## config.mk

```make
export PLATFORM = asap7
export DESIGN_NAME = instruction_encoder
export DESIGN_NICKNAME = d
export VERILOG_FILES = /design/src/rtl/flow_isa_pkg.sv /design/src/rtl/instruction_encoder_fifo.sv /design/src/rtl/instruction_encoder.sv
export SDC_FILE = /design/constraint.sdc
export NUM_CORES = 1
export LEC_CHECK = 0
export ABC_AREA = 1
export BUFFER_PORTS_ARGS = -buffer_cell BUFx2_ASAP7_75t_R
export CORE_ASPECT_RATIO = 0.6
export CORE_MARGIN = 1
export CORE_UTILIZATION = 60
export CORNER = TC
export DETAILED_ROUTE_END_ITERATION = 7
export GPL_TIMING_DRIVEN = 1
export PLACE_DENSITY = 0.94
export SLEW_MARGIN = 15
export SYNTH_ARGS = -nofsm -noshare
export SYNTH_HDL_FRONTEND = slang
export SYNTH_SLANG_ARGS = --single-unit
```

## constraint.sdc

```tcl
# times in ps, capacitances in fF
create_clock -name clk -period 395 [get_ports clk]
set_clock_uncertainty 10 [all_clocks]
set_input_delay 59.25 -clock clk [delete_from_list [all_inputs] [get_ports clk]]
set_output_delay 59.25 -clock clk [all_outputs]
set_load 5 [all_outputs]
```

## src/rtl/flow_isa_pkg.sv

```systemverilog
// flow_isa_pkg: opcodes, request kinds and encoder states shared by the encoder and the decoder side.
package flow_isa_pkg;
    localparam logic [3:0] OPC_NULL  = 4'h0;
    localparam logic [3:0] OPC_UNARY = 4'hD;
    localparam logic [3:0] OPC_INC   = 4'hE;
    localparam logic [3:0] OPC_JUMP  = 4'hF;

    typedef enum logic [1:0] {
        KIND_NULL   = 2'd0,
        KIND_BINARY = 2'd1,
        KIND_INC    = 2'd2,
        KIND_JUMP   = 2'd3
    } kind_e;

    typedef enum logic [1:0] {ST_IDLE, ST_LOAD, ST_DRAIN} enc_state_e;

    // Opcodes owned by non-binary formats; a binary word carrying one would decode as something else.
    function automatic logic reserved_op(input logic [3:0] op);
        return op == OPC_NULL || op == OPC_UNARY || op == OPC_INC || op == OPC_JUMP;
    endfunction
endpackage

```

## src/rtl/instruction_encoder_fifo.sv

```systemverilog
// instruction_encoder_fifo: small synchronous FIFO; a push while full is taken when a pop frees a slot that cycle.
module instruction_encoder_fifo #(
    parameter int W = 16,
    parameter int D = 4
) (
    input  logic                 clk,
    input  logic                 rst_n,
    input  logic                 push,
    input  logic [W-1:0]         din,
    input  logic                 pop,
    output logic [W-1:0]         dout,
    output logic                 full,
    output logic                 empty,
    output logic [$clog2(D):0]   level
);
    localparam int AW = $clog2(D);

    logic [W-1:0]  mem_q [D];
    logic [W-1:0]  mem_d [D];
    logic [AW-1:0] rd_q, rd_d, wr_q, wr_d;
    logic [AW:0]   lvl_q, lvl_d;
    logic          do_push, do_pop;

    always_comb begin
        do_pop  = pop && lvl_q != '0;
        do_push = push && (lvl_q != (AW+1)'(D) || do_pop);
        mem_d   = mem_q;
        if (do_push) mem_d[wr_q] = din;
        wr_d  = wr_q + AW'(do_push);
        rd_d  = rd_q + AW'(do_pop);
        lvl_d = lvl_q + (AW+1)'(do_push) - (AW+1)'(do_pop);
    end

    always_ff @(posedge clk or negedge rst_n) begin
        if (!rst_n) begin
            for (int i = 0; i < D; i++) mem_q[i] <= '0;
            rd_q  <= '0;
            wr_q  <= '0;
            lvl_q <= '0;
        end else begin
            mem_q <= mem_d;
            rd_q  <= rd_d;
            wr_q  <= wr_d;
            lvl_q <= lvl_d;
        end
    end

    assign dout  = mem_q[rd_q];
    assign full  = lvl_q == (AW+1)'(D);
    assign empty = lvl_q == '0;
    assign level = lvl_q;
endmodule

```

## src/rtl/instruction_encoder.sv

```systemverilog
// instruction_encoder: packs field requests into 16-bit words and streams them into instruction memory.
// Optional INSTRUCTION_ENCODER_RANGE_CHECK_EN drops binary requests using a reserved opcode and sets err.
module instruction_encoder
    import flow_isa_pkg::*;
(
    input  logic        clk,
    input  logic        rst_n,
    input  logic        start,
    input  logic [7:0]  base_addr,
    input  logic        finish,
    input  logic        in_valid,
    output logic        in_ready,
    input  logic [1:0]  in_kind,
    input  logic [3:0]  in_op,
    input  logic [3:0]  in_a,
    input  logic [3:0]  in_b,
    input  logic [3:0]  in_out,
    input  logic [7:0]  in_imm,
    input  logic [11:0] in_jump,
    output logic        imem_we,
    output logic [7:0]  imem_addr,
    output logic [15:0] imem_wdata,
    output logic        busy,
    output logic        done,
    output logic [8:0]  count,
    output logic        err
);
    enc_state_e  state_q, state_d;
    logic [7:0]  ptr_q, ptr_d, addr_q, addr_d;
    logic [8:0]  count_q, count_d;
    logic [15:0] wdata_q, wdata_d, enc_word, head;
    logic        we_q, we_d, done_q, done_d, err_q, err_d;
    logic        accept, drop, pop, full, empty;
    logic [2:0]  level;

    // Words still in the FIFO are already committed, so they count against the 256-word session limit.
    assign in_ready = state_q == ST_LOAD && !full && ({1'b0, count_q} + 10'(level)) < 10'd256;
    assign accept   = in_valid && in_ready;
    assign pop      = !empty;

`ifdef INSTRUCTION_ENCODER_RANGE_CHECK_EN
    assign drop = in_kind == KIND_BINARY && reserved_op(in_op);
`else
    assign drop = 1'b0;
`endif

    assign enc_word = in_kind == KIND_BINARY ? {in_op, in_a, in_b, in_out}
                    : in_kind == KIND_INC    ? {OPC_INC, in_imm, in_out}
                    : {in_kind == KIND_JUMP ? OPC_JUMP : OPC_NULL, in_jump};

    instruction_encoder_fifo #(.W(16), .D(4)) u_fifo (
        .clk   (clk),
        .rst_n (rst_n),
        .push  (accept && !drop),
        .din   (enc_word),
        .pop   (pop),
        .dout  (head),
        .full  (full),
        .empty (empty),
        .level (level)
    );

    always_comb begin
        state_d = state_q;
        ptr_d   = ptr_q + 8'(pop);
        count_d = (pop && count_q != 9'd256) ? count_q + 9'd1 : count_q;
        we_d    = pop;
        addr_d  = pop ? ptr_q : addr_q;
        wdata_d = pop ? head : wdata_q;
        done_d  = 1'b0;
        err_d   = err_q || (accept && drop);
        case (state_q)
            ST_IDLE: begin
                if (start) begin
                    state_d = ST_LOAD;
                    ptr_d   = base_addr;
                    count_d = '0;
                end
            end
            ST_LOAD:  if (finish) state_d = ST_DRAIN;
            ST_DRAIN: begin
                if (empty) begin
                    state_d = ST_IDLE;
                    done_d  = 1'b1;
                end
            end
            default: state_d = ST_IDLE;
        endcase
    end

    always_ff @(posedge clk or negedge rst_n) begin
        if (!rst_n) begin
            state_q <= ST_IDLE;
            ptr_q   <= '0;
            count_q <= '0;
            we_q    <= 1'b0;
            addr_q  <= '0;
            wdata_q <= '0;
            done_q  <= 1'b0;
            err_q   <= 1'b0;
        end else begin
            state_q <= state_d;
            ptr_q   <= ptr_d;
            count_q <= count_d;
            we_q    <= we_d;
            addr_q  <= addr_d;
            wdata_q <= wdata_d;
            done_q  <= done_d;
            err_q   <= err_d;
        end
    end

    assign imem_we    = we_q;
    assign imem_addr  = addr_q;
    assign imem_wdata = wdata_q;
    assign busy       = state_q != ST_IDLE;
    assign done       = done_q;
    assign count      = count_q;
    assign err        = err_q;
endmodule
```

# After elaboration in Yosys (flattened, before gate mapping)
# Index checks and enable logic that the tools add are counted.
# Widths: inputs -> output; s select.
[word_totals]
regBits = 116
latch_bits = 0
ramBits = 0
mem_bits_ro = 0
input_bits = 51
mem_count = 0
[classes]
addsub = 7
multipliers = 0
n_div = 0
magnitude_cmp = 4
eq_ne = 11
shifts = 0
n_mux = 20
bitwise_logic = 2
n_reduce_logical = 15
[ops]
columns = ["cell", "n"]
rows = [
  ["$mux 16", 5],
  ["$bwmux 64", 1],
  ["$bmux 16 s2", 1],
  ["$demux 16 s2", 1],
  ["$mux 9", 3],
  ["$mux 8", 2],
  ["$add 9x3->10", 1],
  ["$lt 10x9->1 const B", 1],
  ["$add 9x1->9 const B", 1],
  ["$ne 9x9->1 const B", 1],
  ["$add 8x1->8", 1],
  ["$logic_and 1x1->1", 7],
  ["$eq 2x2->1 const B", 3],
  ["$ge 3x3->1 const B", 2],
  ["$mux 2", 3],
  ["$ne 2x2->1 const B", 3],
  ["$not 2->3", 2],
  ["$pmux 2 s3", 1],
  ["$add 2x1->2", 2],
  ["$eq 2x1->1 const B", 2],
  ["$mux 4", 1],
  ["$add 3x1->3", 1],
  ["$eq 3x3->1 const B", 1],
  ["$logic_not 3->1", 1],
  ["10 further kinds", 12],
]

# Logic depth before layout (Yosys ltp)
# Gate-level depths: netlist of the first run.
[depth]
depth_word = 8
ltp_mapped = 10

# Modules after synthesis
# Synthesis of the first run repeated with hierarchy kept, for this count alone.
[hier_totals]
cells_unflattened = 768
area_unflattened_um2 = 105.982
[modules_own_cells]
columns = ["module", "n_inst", "cells_each", "area_each_um2", "seq_area_each_um2"]
rows = [
  ["instruction_encoder_fifo", 1, 474, 67.462, 26.915],
  ["instruction_encoder", 1, 294, 38.520, 17.059],
]

# Worst setup path after synthesis of the first run
# Ideal clock, no wire load.
[synth_path]
path_kind = "flip-flop to flip-flop"
start = "register count_q[8] (netlist: count[8])"
end = "register u_fifo.mem_q[10] (netlist name)"
setup_time_ps = 22.2
t_arrival_ps = 292.1
path_slack_ps = 70.7
path_stages_with_launch = 9
n_path_buf = 1
synth_period_minus_slack_ps = 324.3
path_cell_list = "DFFASRHQNx1 -> INVx2 -> NOR3x1 -> NAND2x1 -> AOI21x1 -> NAND3x2 -> BUFx12f -> NOR3x1 -> NOR2x2"
[synth_between]
elab_chain_cells = 5
[synth_rtl]
columns = ["element", "line", "source"]
rows = [
  ["start: declaration", "instruction_encoder.sv:30", "logic [8:0] count_q, count_d;"],
  ["start signal: assignment", "instruction_encoder.sv:104", "count_q <= count_d;"],
  ["$add 9x3->10", "instruction_encoder.sv:37", "assign in_ready = state_q == ST_LOAD && !full && ({1'b0, count_q} + 10'(level)) < 10'd256;"],
  ["$lt 10x9->1", "instruction_encoder.sv:37", ""],
  ["$logic_and 1x1->1", "instruction_encoder.sv:37", ""],
  ["net in_ready", "instruction_encoder.sv:12", "output logic in_ready,"],
  ["$logic_and 1x1->1", "instruction_encoder.sv:38", "assign accept = in_valid && in_ready;"],
  ["$logic_and 1x1->1", "instruction_encoder_fifo.sv:26", "do_push = push && (lvl_q != (AW+1)'(D) || do_pop);"],
  ["end signal: assignment", "instruction_encoder_fifo.sv:41", "mem_q <= mem_d;"],
  ["end: declaration", "instruction_encoder_fifo.sv:18", "logic [W-1:0] mem_q [D];"],
]
# The timed path passes the listed nets, and every way through them passes these cells.
# A chain may end at the register's enable or synchronous reset.

# Worst setup path after layout of the first run
[layout_path]
start = "register u_fifo.lvl_q[0] (netlist: u_fifo.level[0])"
end = "output port in_ready"
[layout_between]
elab_chain_cells = 4
[layout_rtl]
columns = ["element", "line", "source"]
rows = [
  ["start: declaration", "instruction_encoder_fifo.sv:21", "logic [AW:0] lvl_q, lvl_d;"],
  ["start signal: assignment", "instruction_encoder_fifo.sv:44", "lvl_q <= lvl_d;"],
  ["parallel branches: the longest is 3 deep, another holds $add 9x3->10", "n/a", ""],
  ["$logic_and 1x1->1 (*)", "instruction_encoder.sv:37", ""],
  ["end: declaration", "instruction_encoder.sv:12", ""],
]
# Every way passes the cells marked *.

==> impl_metrics.env, run 1 <==
export IMPL_io_buffers=87
export IMPL_setup_viol=0
export IMPL_fin_crit_sh=0.969
export IMPL_numCtsBuffers=17
export IMPL_synth_area_leaders="DFFASRHQNx1, NOR3x1, AOI21x1"
export IMPL_drtPass1Iterations=4
export IMPL_worstSetupStartpointType="register"
export IMPL_tns_ps=0
export IMPL_via_per_inst=6.89
export IMPL_ant_nets=0
export IMPL_cp_arrival_ps=314
export IMPL_clk_pin_slew_worst_paths_ps=16
export IMPL_hp_class="primary input to async pin"
export IMPL_synth_largest_area_cell="DFFASRHQNx1"
export IMPL_syn_area_um2=108
export IMPL_clockRootBuffer="BUFx4"
export IMPL_slew_headroom=0.0214
export IMPL_diodes=0
export IMPL_violations="negative hold slack"
export IMPL_place_congestion=0.563
export IMPL_cts_path_max_buffers=2
export IMPL_die_w_um=19.3
export IMPL_drc=0
export IMPL_grt_max_degree=117
export IMPL_yosys_warnings=1
export IMPL_worst_pin_slew_ps=313
export IMPL_hold_viol=6
export IMPL_synth_top_cell_area_share=0.407
export IMPL_fp_dieH_um=12.4
export IMPL_ys_ff_latch=116
export IMPL_timing_fmax_mhz=2610
export IMPL_routed_wl_um=2020
export IMPL_wl_per_cell_um=1.96
export IMPL_vias=7115
export IMPL_die_area_um2=239
export IMPL_ys_types=32
export IMPL_postSynthCellCount=747
export IMPL_tritoncts="built"
export IMPL_vdd_ir_drop_max_v=0.00667
export IMPL_grt_ovfl_total=0
export IMPL_final_min_clock_period_ps=383
export IMPL_core_um2=177
export IMPL_grt_pass1_vias=6636
export IMPL_dp_hpwl_um=1400
export IMPL_syn_area_per_cell_um2=0.145
export IMPL_path_max_fanout=6
export IMPL_critPathKind="register to primary output"
export IMPL_rsz0062_at_grt="false"
export IMPL_p_leak_nw=79.7
export IMPL_ios=89
export IMPL_numClockSinks=116
export IMPL_drive_gt1_frac=0.332
export IMPL_powerDensity_nw_per_um2=18000
export IMPL_insertion_delay_ps=84
export IMPL_rows=38
export IMPL_cts_max_level=4
export IMPL_required_ps=326
export IMPL_cts_resized=0
export IMPL_end_kind="primary output"
export IMPL_nNetsFinal=994
export IMPL_timing_max_cap_violations=0
export IMPL_run_status="finished with violations"
export IMPL_yosysSeqAreaShare=0.407
export IMPL_grt_pass1_wl_um=3310
export IMPL_n_fill_cell=786
export IMPL_gr_usage_all_layers=0.110
export IMPL_drtIter0Drc=193
export IMPL_area_delta_synth_final_pct=15.4
export IMPL_hold_ws_ps=-7.58
export IMPL_slew_viol_final=0
export IMPL_initial_core_util=0.609
==> power by group <==
| group | switching, W | internal (W) | leakage [nW] | total [W] |
|---|---|---|---|---|
| logic | 0.000724 | 0.000474 | 52.2 | 0.00120 |
| clock network | 0.000177 | 0.000209 | 7.15 | 0.000386 |
| registers | 0.0000758 | 0.000579 | 20.3 | 0.000655 |
| total | 0.000976 | 0.00126 | 79.7 | 0.00224 |
==> critical path, cell delays in order (launching register included) <==
cell         delay, ps
DFFASRHQNx1         85
NAND3x1             44
NAND2x1             17
AOI21x1             39
BUFx2               42
==> sequential cells by signal, summed over array words and instances (netlist names) <==
name and cells:
u_fifo.mem_q 64, imem_wdata 16, u_fifo.wr_q 2, imem_we 1, ptr_q 8, imem_addr 8
state_q 2, count 9, u_fifo.rd_q 2, u_fifo.level 3, done 1
==> per-layer routing <==
layer	routed length [um]	GRT usage	share of wire	vias to the layer above
M1	-	-	-	2668
M2	727	0.271	0.36	3866
M3	936	0.199	0.46	518
M4	309	0.0473	0.15	61
M5	51	0.0284	0.025	2
M6	0	0	0	0
M7	0	0	0	-
==> synth_stat cells (all sizes together) <==
| master | instances |
|---|---|
| BUF | 51 |
| DFFASRHQN | 116 |
| NAND3 | 4 |
| NOR2 | 90 |
| OAI21 | 6 |
| OR3 | 8 |
| XNOR2 | 1 |
| AND2 | 21 |
| AO21 | 39 |
| NOR3 | 68 |
| XOR2 | 7 |
| TIEHI | 1 |
| AND3 | 27 |
| INV | 123 |
| AO22 | 4 |
| AOI211 | 1 |
| NAND2 | 20 |
| OA21 | 82 |
| OR2 | 1 |
| AOI21 | 75 |
| TIELO | 1 |
| AND4 | 1 |
==> cells by family (layout without fill, tap and decap cells) <==
kind of cell           count (synthesis)  in the layout  share of synthesized area
other                                  2            117                   0.000810
AO/OA/AOI/OAI                        207            207                      0.203
buffers and inverters                174            268                     0.0994
AND/OR/NAND/NOR                      240            240                      0.277
XOR/XNOR                               8              8                     0.0119
flip-flops                           116            116                      0.407
==> path summary, 6_finish.rpt <==
kind,from,to,slack [ps],depth (start not counted)
setup / recovery,u_fifo.level[0]$_DFF_PN0_,in_ready,12,4
hold / removal,rst_n,count[6]$_DFF_PN0_,-8,3
setup reg to reg,u_fifo.level[1]$_DFF_PN0_,u_fifo.mem_q[38]$_DFFE_PN0P_,42,8
hold reg to reg,count[8]$_DFF_PN0_,count[8]$_DFF_PN0_,59,1
max in group asynchronous,rst_n,done$_DFF_PN0_,268,3
min in group clk,base_addr[4],ptr_q[4]$_DFF_PN0_,5,3
==> layout by cell type, fill, tap and decap left out, drive strengths merged <==
| cell | n |
|---|---|
| INV | 134 |
| OR3 | 8 |
| CKINVDC | 3 |
| OA21 | 82 |
| XOR2 | 7 |
| OAI21 | 6 |
| NAND2 | 20 |
| AOI21 | 75 |
| NOR2 | 90 |
| AO22 | 4 |
| AO21 | 39 |
| AND4 | 1 |
| OR2 | 1 |
| NOR3 | 68 |
| AOI211 | 1 |
| AND2 | 21 |
| AND3 | 27 |
| NAND3 | 4 |
| TIEHI | 116 |
| DFFASRHQN | 116 |
| BUF | 131 |
| TIELO | 1 |
| XNOR2 | 1 |
==> final cells by class <==
type                       instances  area (um2)  area share
multi-input combinational        455        53.2       0.427
inverter                         123        5.44      0.0437
sequential                       116        44.0       0.353
tie                              117        5.12      0.0411
timing repair buffer             113        9.03      0.0724
tap                               76        2.22      0.0178
clock inverter                    14        2.07      0.0166
clock buffer                      18        3.57      0.0287
==> what timing repair did <==
action                                  in CTS  in global routing
hold buffers                                 7                  2
endpoints found under the setup margin       0                  1
hold endpoints to repair                    46                  2
setup buffers                                0                  2
==> per-stage QoR <==
stage / cell area (um2) / setup WS, ps / instances / util / power, W
after floorplan: 113 / 70.7 / 862 / - / 0.00173
after global placement: 118 / 63.3 / 989 / 0.666 / 0.00183
after detailed placement: 118 / 57.3 / 989 / 0.666 / 0.00185
after CTS: 124 / 4.68 / 1028 / 0.701 / 0.00224
after global routing: 125 / 0.133 / 1032 / 0.703 / 0.00231
final: 125 / 12.2 / 1032 / 0.703 / 0.00224
Power figures use the tool's default switching activity.
==> run 2: changes to the inputs <==
Settings changed: REMOVE_ABC_BUFFERS from default to 1.
Clock period 395 ps to 365 ps, I/O delays scaled along.
==> run 2 against run 1 <==
Net effect:
- die area stayed put
- register-to-register slack worse by 14 ps
- hold slack gained 23 ps
- the run now ends clean
- largest power group unchanged
- first-iteration DRC count decreased by 3.6%
- sequential share of layout area decreased by 0.23 points
- global-route usage up 1.1 points
- final cell count increased by 1.7%
==> impl_metrics.env, run 2 (synthesis results as in run 1) <==
export IMPL_core_um2=177
export IMPL_largest_register="u_fifo.mem_q"
export IMPL_fp_dieH_um=12.4
export IMPL_worstSetupStartpointType="register"
export IMPL_cts_resized=0
export IMPL_grt_max_degree=66
export IMPL_required_ps=300
export IMPL_hold_viol=0
export IMPL_routed_wl_um=2250
export IMPL_ios=89
export IMPL_initial_core_util=0.609
export IMPL_cts_path_max_buffers=2
export IMPL_place_congestion=0.586
export IMPL_dp_cells=996
export IMPL_clockRootBuffer="BUFx4"
export IMPL_m3WireLength_um=1130
export IMPL_drtPass1Iterations=4
export IMPL_numClockSinks=116
export IMPL_fin_crit_sh=0.932
export IMPL_final_cell_mix="INVx1, DFFASRHQNx1, TIEHIx1"
export IMPL_insertion_delay_ps=84
export IMPL_diodes=0
export IMPL_via_per_inst=7.06
export IMPL_gr_usage_all_layers=0.121
export IMPL_drive_gt1_frac=0.344
export IMPL_hold_ws_ps=15.1
export IMPL_powerDensity_nw_per_um2=19400
export IMPL_vias=7418
export IMPL_timing_max_cap_violations=0
export IMPL_final_common_cell="INVx1"
export IMPL_numCtsBuffers=17
export IMPL_dp_hpwl_um=1530
export IMPL_setup_viol=0
export IMPL_power_total_w=0.00244
export IMPL_grt_pass1_wl_um=3600
export IMPL_die_area_um2=239
export IMPL_hp_class="primary input to register"
export IMPL_cts_max_level=4
export IMPL_clk_pin_slew_worst_paths_ps=14
export IMPL_m4_length_um=314
export IMPL_rows=38
export IMPL_slew_headroom=0.421
export IMPL_rsz0062_at_grt="false"
export IMPL_n_fill_cell=755
export IMPL_vdd_ir_drop_max_v=0.00598
export IMPL_worst_pin_slew_ps=185
export IMPL_end_kind="primary output"
export IMPL_path_max_fanout=5
export IMPL_critPathKind="register to primary output"
export IMPL_slew_viol_final=0
export IMPL_run_status="completed"
export IMPL_final_cells=1050
export IMPL_multiInputGateArea_um2=53.2
export IMPL_drc=0
export IMPL_die_w_um=19.3
export IMPL_drtIter0Drc=186
export IMPL_grt_pass1_vias=7067
export IMPL_area_delta_synth_final_pct=16.2
export IMPL_register_area_um2=44.0
export IMPL_final_min_clock_period_ps=340
export IMPL_cp_arrival_ps=275
export IMPL_ant_nets=0
export IMPL_largest_reg_flops=64
export IMPL_io_buffers=87
export IMPL_grt_ovfl_total=0
export IMPL_p_leak_nw=81.5
export IMPL_wl_m2_um=716
export IMPL_tritoncts="built"
export IMPL_timing_fmax_mhz=2940
export IMPL_nNetsFinal=1012
export IMPL_wl_per_cell_um=2.14
## run 2: where the power goes
| group | internal (W) | switching, W | leakage (nW) |
|---|---|---|---|
| Clock | 0.000250 | 0.000161 | 6.98 |
| Sequential | 0.000627 | 0.0000820 | 20.3 |
| Combinational | 0.000525 | 0.000792 | 54.2 |
| Total | 0.00140 | 0.00104 | 81.5 |
## run 2: repair_timing
item / in CTS / in global routing
setup endpoints to repair: 1 / 0
setup buffers: 4 / 0
hold buffers: 16 / 2
endpoints found under the hold margin: 47 / 5
## run 2: worst max-delay path, stage by stage (launching register included)
cell and delay, ps:
DFFASRHQNx1 82, AOI21x1 31, INVx1 15, NOR2x1 16
AOI21x1 15, BUFx2 30
## run 2: worst paths after layout
kind,startpoint,end,slack [ps],cells after the start
worst max-delay path,count[3]$_DFF_PN0_,in_ready,25,5
worst min-delay path,base_addr[5],ptr_q[5]$_DFF_PN0_,15,4
worst max register to register,count[3]$_DFF_PN0_,u_fifo.mem_q[14]$_DFFE_PN0P_,29,9
worst min register to register,imem_wdata[11]$_DFFE_PN0N_,imem_wdata[11]$_DFFE_PN0N_,59,2
max in group asynchronous,rst_n,imem_wdata[2]$_DFFE_PN0N_,259,4
min in group asynchronous,rst_n,u_fifo.level[2]$_DFF_PN0_,16,4
## run 2: layer usage
layer  up-vias  share of wire  track usage
M7           -              0            0
M6           0        0.00045            0
M5           4          0.039       0.0373
M4          93           0.14       0.0354
M3         628           0.50        0.248
M2        3989           0.32        0.274
M1        2704              -            -
## run 2: layout make-up
class | count | share of cell area
Sequential cell | 116 | 0.351
Multi-Input combinational cell | 455 | 0.424
Inverter | 123 | 0.0434
Timing Repair Buffer | 131 | 0.0840
Clock inverter | 7 | 0.00430
Tap cell | 76 | 0.0177
Tie cell | 117 | 0.0408
Clock buffer | 25 | 0.0352
## run 2: stage by stage
stage | worst slack, ps | setup TNS (ps) | utilization | area [um2]
after floorplan | -467 | -30748 | - | 108
after global placement | 45.9 | 0 | 0.670 | 119
after detailed placement | 39.1 | 0 | 0.670 | 119
after CTS | 26.8 | 0 | 0.706 | 125
after global routing | 14.5 | 0 | 0.707 | 125
final | 24.8 | 0 | 0.707 | 125
==> run 3: changes to the inputs <==
Settings changed: BUFFER_PORTS_ARGS -buffer_cell BUFx2_ASAP7_75t_R to -buffer_cell BUFx4_ASAP7_75t_R, CORE_ASPECT_RATIO 0.6 to default, CORE_UTILIZATION 60 to 65, PLACE_DENSITY 0.94 to 0.95.
Clock period 365 ps to 420 ps, I/O delays scaled along.
==> run 3 against run 2 <==
Net effect:
- cell area is 1.4% higher
- count of clock-buffer cells in the layout is 6 higher
- sequential cell count stayed put
- largest cell class unchanged
- die area is 7.4% lower
- routed wire length is 7.0% lower
- combinational power is 13% lower
- hold slack worse by 4.8 ps
- sequential power is 13% lower
- via count is 3.7% lower
==> impl_metrics.env, run 3 (synthesis results as in run 1) <==
export IMPL_run_status="completed"
export IMPL_hold_ws_ps=10.3
export IMPL_hp_class="primary input to async pin"
export IMPL_cts_path_max_buffers=2
export IMPL_cp_arrival_ps=318
export IMPL_grt_ovfl_total=0
export IMPL_setup_viol=0
export IMPL_p_clk_frac=0.181
export IMPL_diodes=0
export IMPL_via_per_inst=6.83
export IMPL_multiInputGateArea_um2=53.2
export IMPL_clockRootBuffer="BUFx4"
export IMPL_initial_core_util=0.662
export IMPL_grt_pass1_wl_um=3400
export IMPL_final_min_clock_period_ps=391
export IMPL_tritoncts="built"
export IMPL_ios=89
export IMPL_post_place_ws_ps=82.4
export IMPL_gr_usage_all_layers=0.118
export IMPL_timing_fmax_mhz=2560
export IMPL_largest_register="u_fifo.mem_q"
export IMPL_internal_power_w=0.00128
export IMPL_ant_nets=0
export IMPL_core_um2=163
export IMPL_cts_resized=0
export IMPL_nNetsFinal=992
export IMPL_n_fill_cell=649
export IMPL_slew_viol_final=0
export IMPL_final_common_cell="INVx1"
export IMPL_rsz0062_at_grt="false"
export IMPL_vias=7147
export IMPL_end_kind="primary output"
export IMPL_cts_setup_buffers=0
export IMPL_fp_dieH_um=14.9
export IMPL_dpl_cell_area_um2=121
export IMPL_power_total_w=0.00216
export IMPL_largest_reg_flops=64
export IMPL_slew_headroom=0.369
export IMPL_io_buffers=87
export IMPL_dp_hpwl_um=1370
export IMPL_drc=0
export IMPL_path_max_fanout=6
export IMPL_pwr_share_seq=0.285
export IMPL_worstSetupStartpointType="register"
export IMPL_required_ps=347
export IMPL_power_frac_comb=0.533
export IMPL_fin_area_um2=127
export IMPL_grt_pass1_vias=6826
export IMPL_routed_wl_um=2090
export IMPL_timing_max_cap_violations=0
export IMPL_grt_max_degree=73
export IMPL_powerDensity_nw_per_um2=17000
export IMPL_numClockSinks=116
export IMPL_p_sw_w=0.000881
export IMPL_p_leak_nw=84.8
export IMPL_place_congestion=0.565
export IMPL_drtIter0Drc=239
export IMPL_clk_pin_slew_worst_paths_ps=13
export IMPL_area_delta_synth_final_pct=17.8
export IMPL_final_cell_mix="INVx1, DFFASRHQNx1, TIEHIx1"
export IMPL_register_area_um2=44.0
export IMPL_die_area_um2=222
export IMPL_vdd_ir_drop_max_v=0.00738
export IMPL_cts_max_level=4
export IMPL_hold_viol=0
export IMPL_tns_ps=0
export IMPL_fin_crit_sh=0.930
export IMPL_insertion_delay_ps=84
export IMPL_numCtsBuffers=17
export IMPL_wl_per_cell_um=2.00
export IMPL_worst_pin_slew_ps=202
export IMPL_drive_gt1_frac=0.329
export IMPL_drtPass1Iterations=4
export IMPL_setup_slack_ps=29.4
export IMPL_switching_share=0.407
export IMPL_critPathKind="register to primary output"
export IMPL_rows=47
export IMPL_die_w_um=14.9
## run 3: cell count changes in the layout (fill, tap and decap cells not counted), sizes merged
| cell | before | now |
|---|---|---|
| BUF | 156 | 142 |
| INV | 130 | 123 |
## run 3: cell type report
type,count,share of cell area
repair buffers,111,0.0883
inverters,123,0.0428
clock buffers,31,0.0434
well taps,94,0.0216
flip-flops and latches,116,0.346
multi-input cells,455,0.418
tie cells,117,0.0402
## run 3: path summary, 6_finish.rpt
kind,start,endpoint,slack [ps],cells past startpoint
max,count[5]$_DFF_PN0_,in_ready,29,5
min,rst_n,count[0]$_DFF_PN0_,10,2
max reg2reg,u_fifo.level[1]$_DFF_PN0_,u_fifo.mem_q[19]$_DFFE_PN0P_,81,8
min reg2reg,count[8]$_DFF_PN0_,count[8]$_DFF_PN0_,58,1
max in group asynchronous,rst_n,u_fifo.mem_q[41]$_DFFE_PN0P_,262,3
min in group clk,base_addr[5],ptr_q[5]$_DFF_PN0_,15,3
## run 3: power groups by stage
stage | combinational, W | clock [W] | sequential [W]
4_1_cts | 0.00115 | 0.000392 | 0.000617
3_3_place_gp | 0.00113 | 0 | 0.000618
2_1_floorplan | 0.000872 | 0 | 0.000671
5_1_grt | 0.00120 | 0.000402 | 0.000624
3_5_place_dp | 0.00114 | 0 | 0.000623
6_report | 0.00115 | 0.000392 | 0.000617
## run 3: per-stage QoR
| stage | util | cells |
|---|---|---|
| floorplan | - | 811 |
| global placement | 0.743 | 1009 |
| detailed placement | 0.743 | 1009 |
| CTS | 0.778 | 1044 |
| global route | 0.780 | 1047 |
| finish | 0.780 | 1047 |
## run 3: per-layer routing
metal | part of all wire | up-vias | GRT usage | wire length, um
M7 | 0 | - | 0 | 0
M6 | 0.0014 | 0 | 0 | 3
M5 | 0.017 | 2 | 0.0218 | 35
M4 | 0.12 | 45 | 0.0407 | 256
M3 | 0.54 | 506 | 0.256 | 1130
M2 | 0.32 | 3931 | 0.257 | 659
M1 | - | 2663 | - | -
## run 3: repair_timing
item / 4_1_cts / 5_1_grt
hold endpoints to repair: 4 / 5
setup endpoints to repair: 0 / 0
hold buffers: 4 / 3
## run 3: critical path: stages (launching register included)
cell         delay [ps]
DFFASRHQNx1          87
NOR2x2               29
NAND2x2              20
NOR2x1               13
AOI21x1              39
BUFx4                47
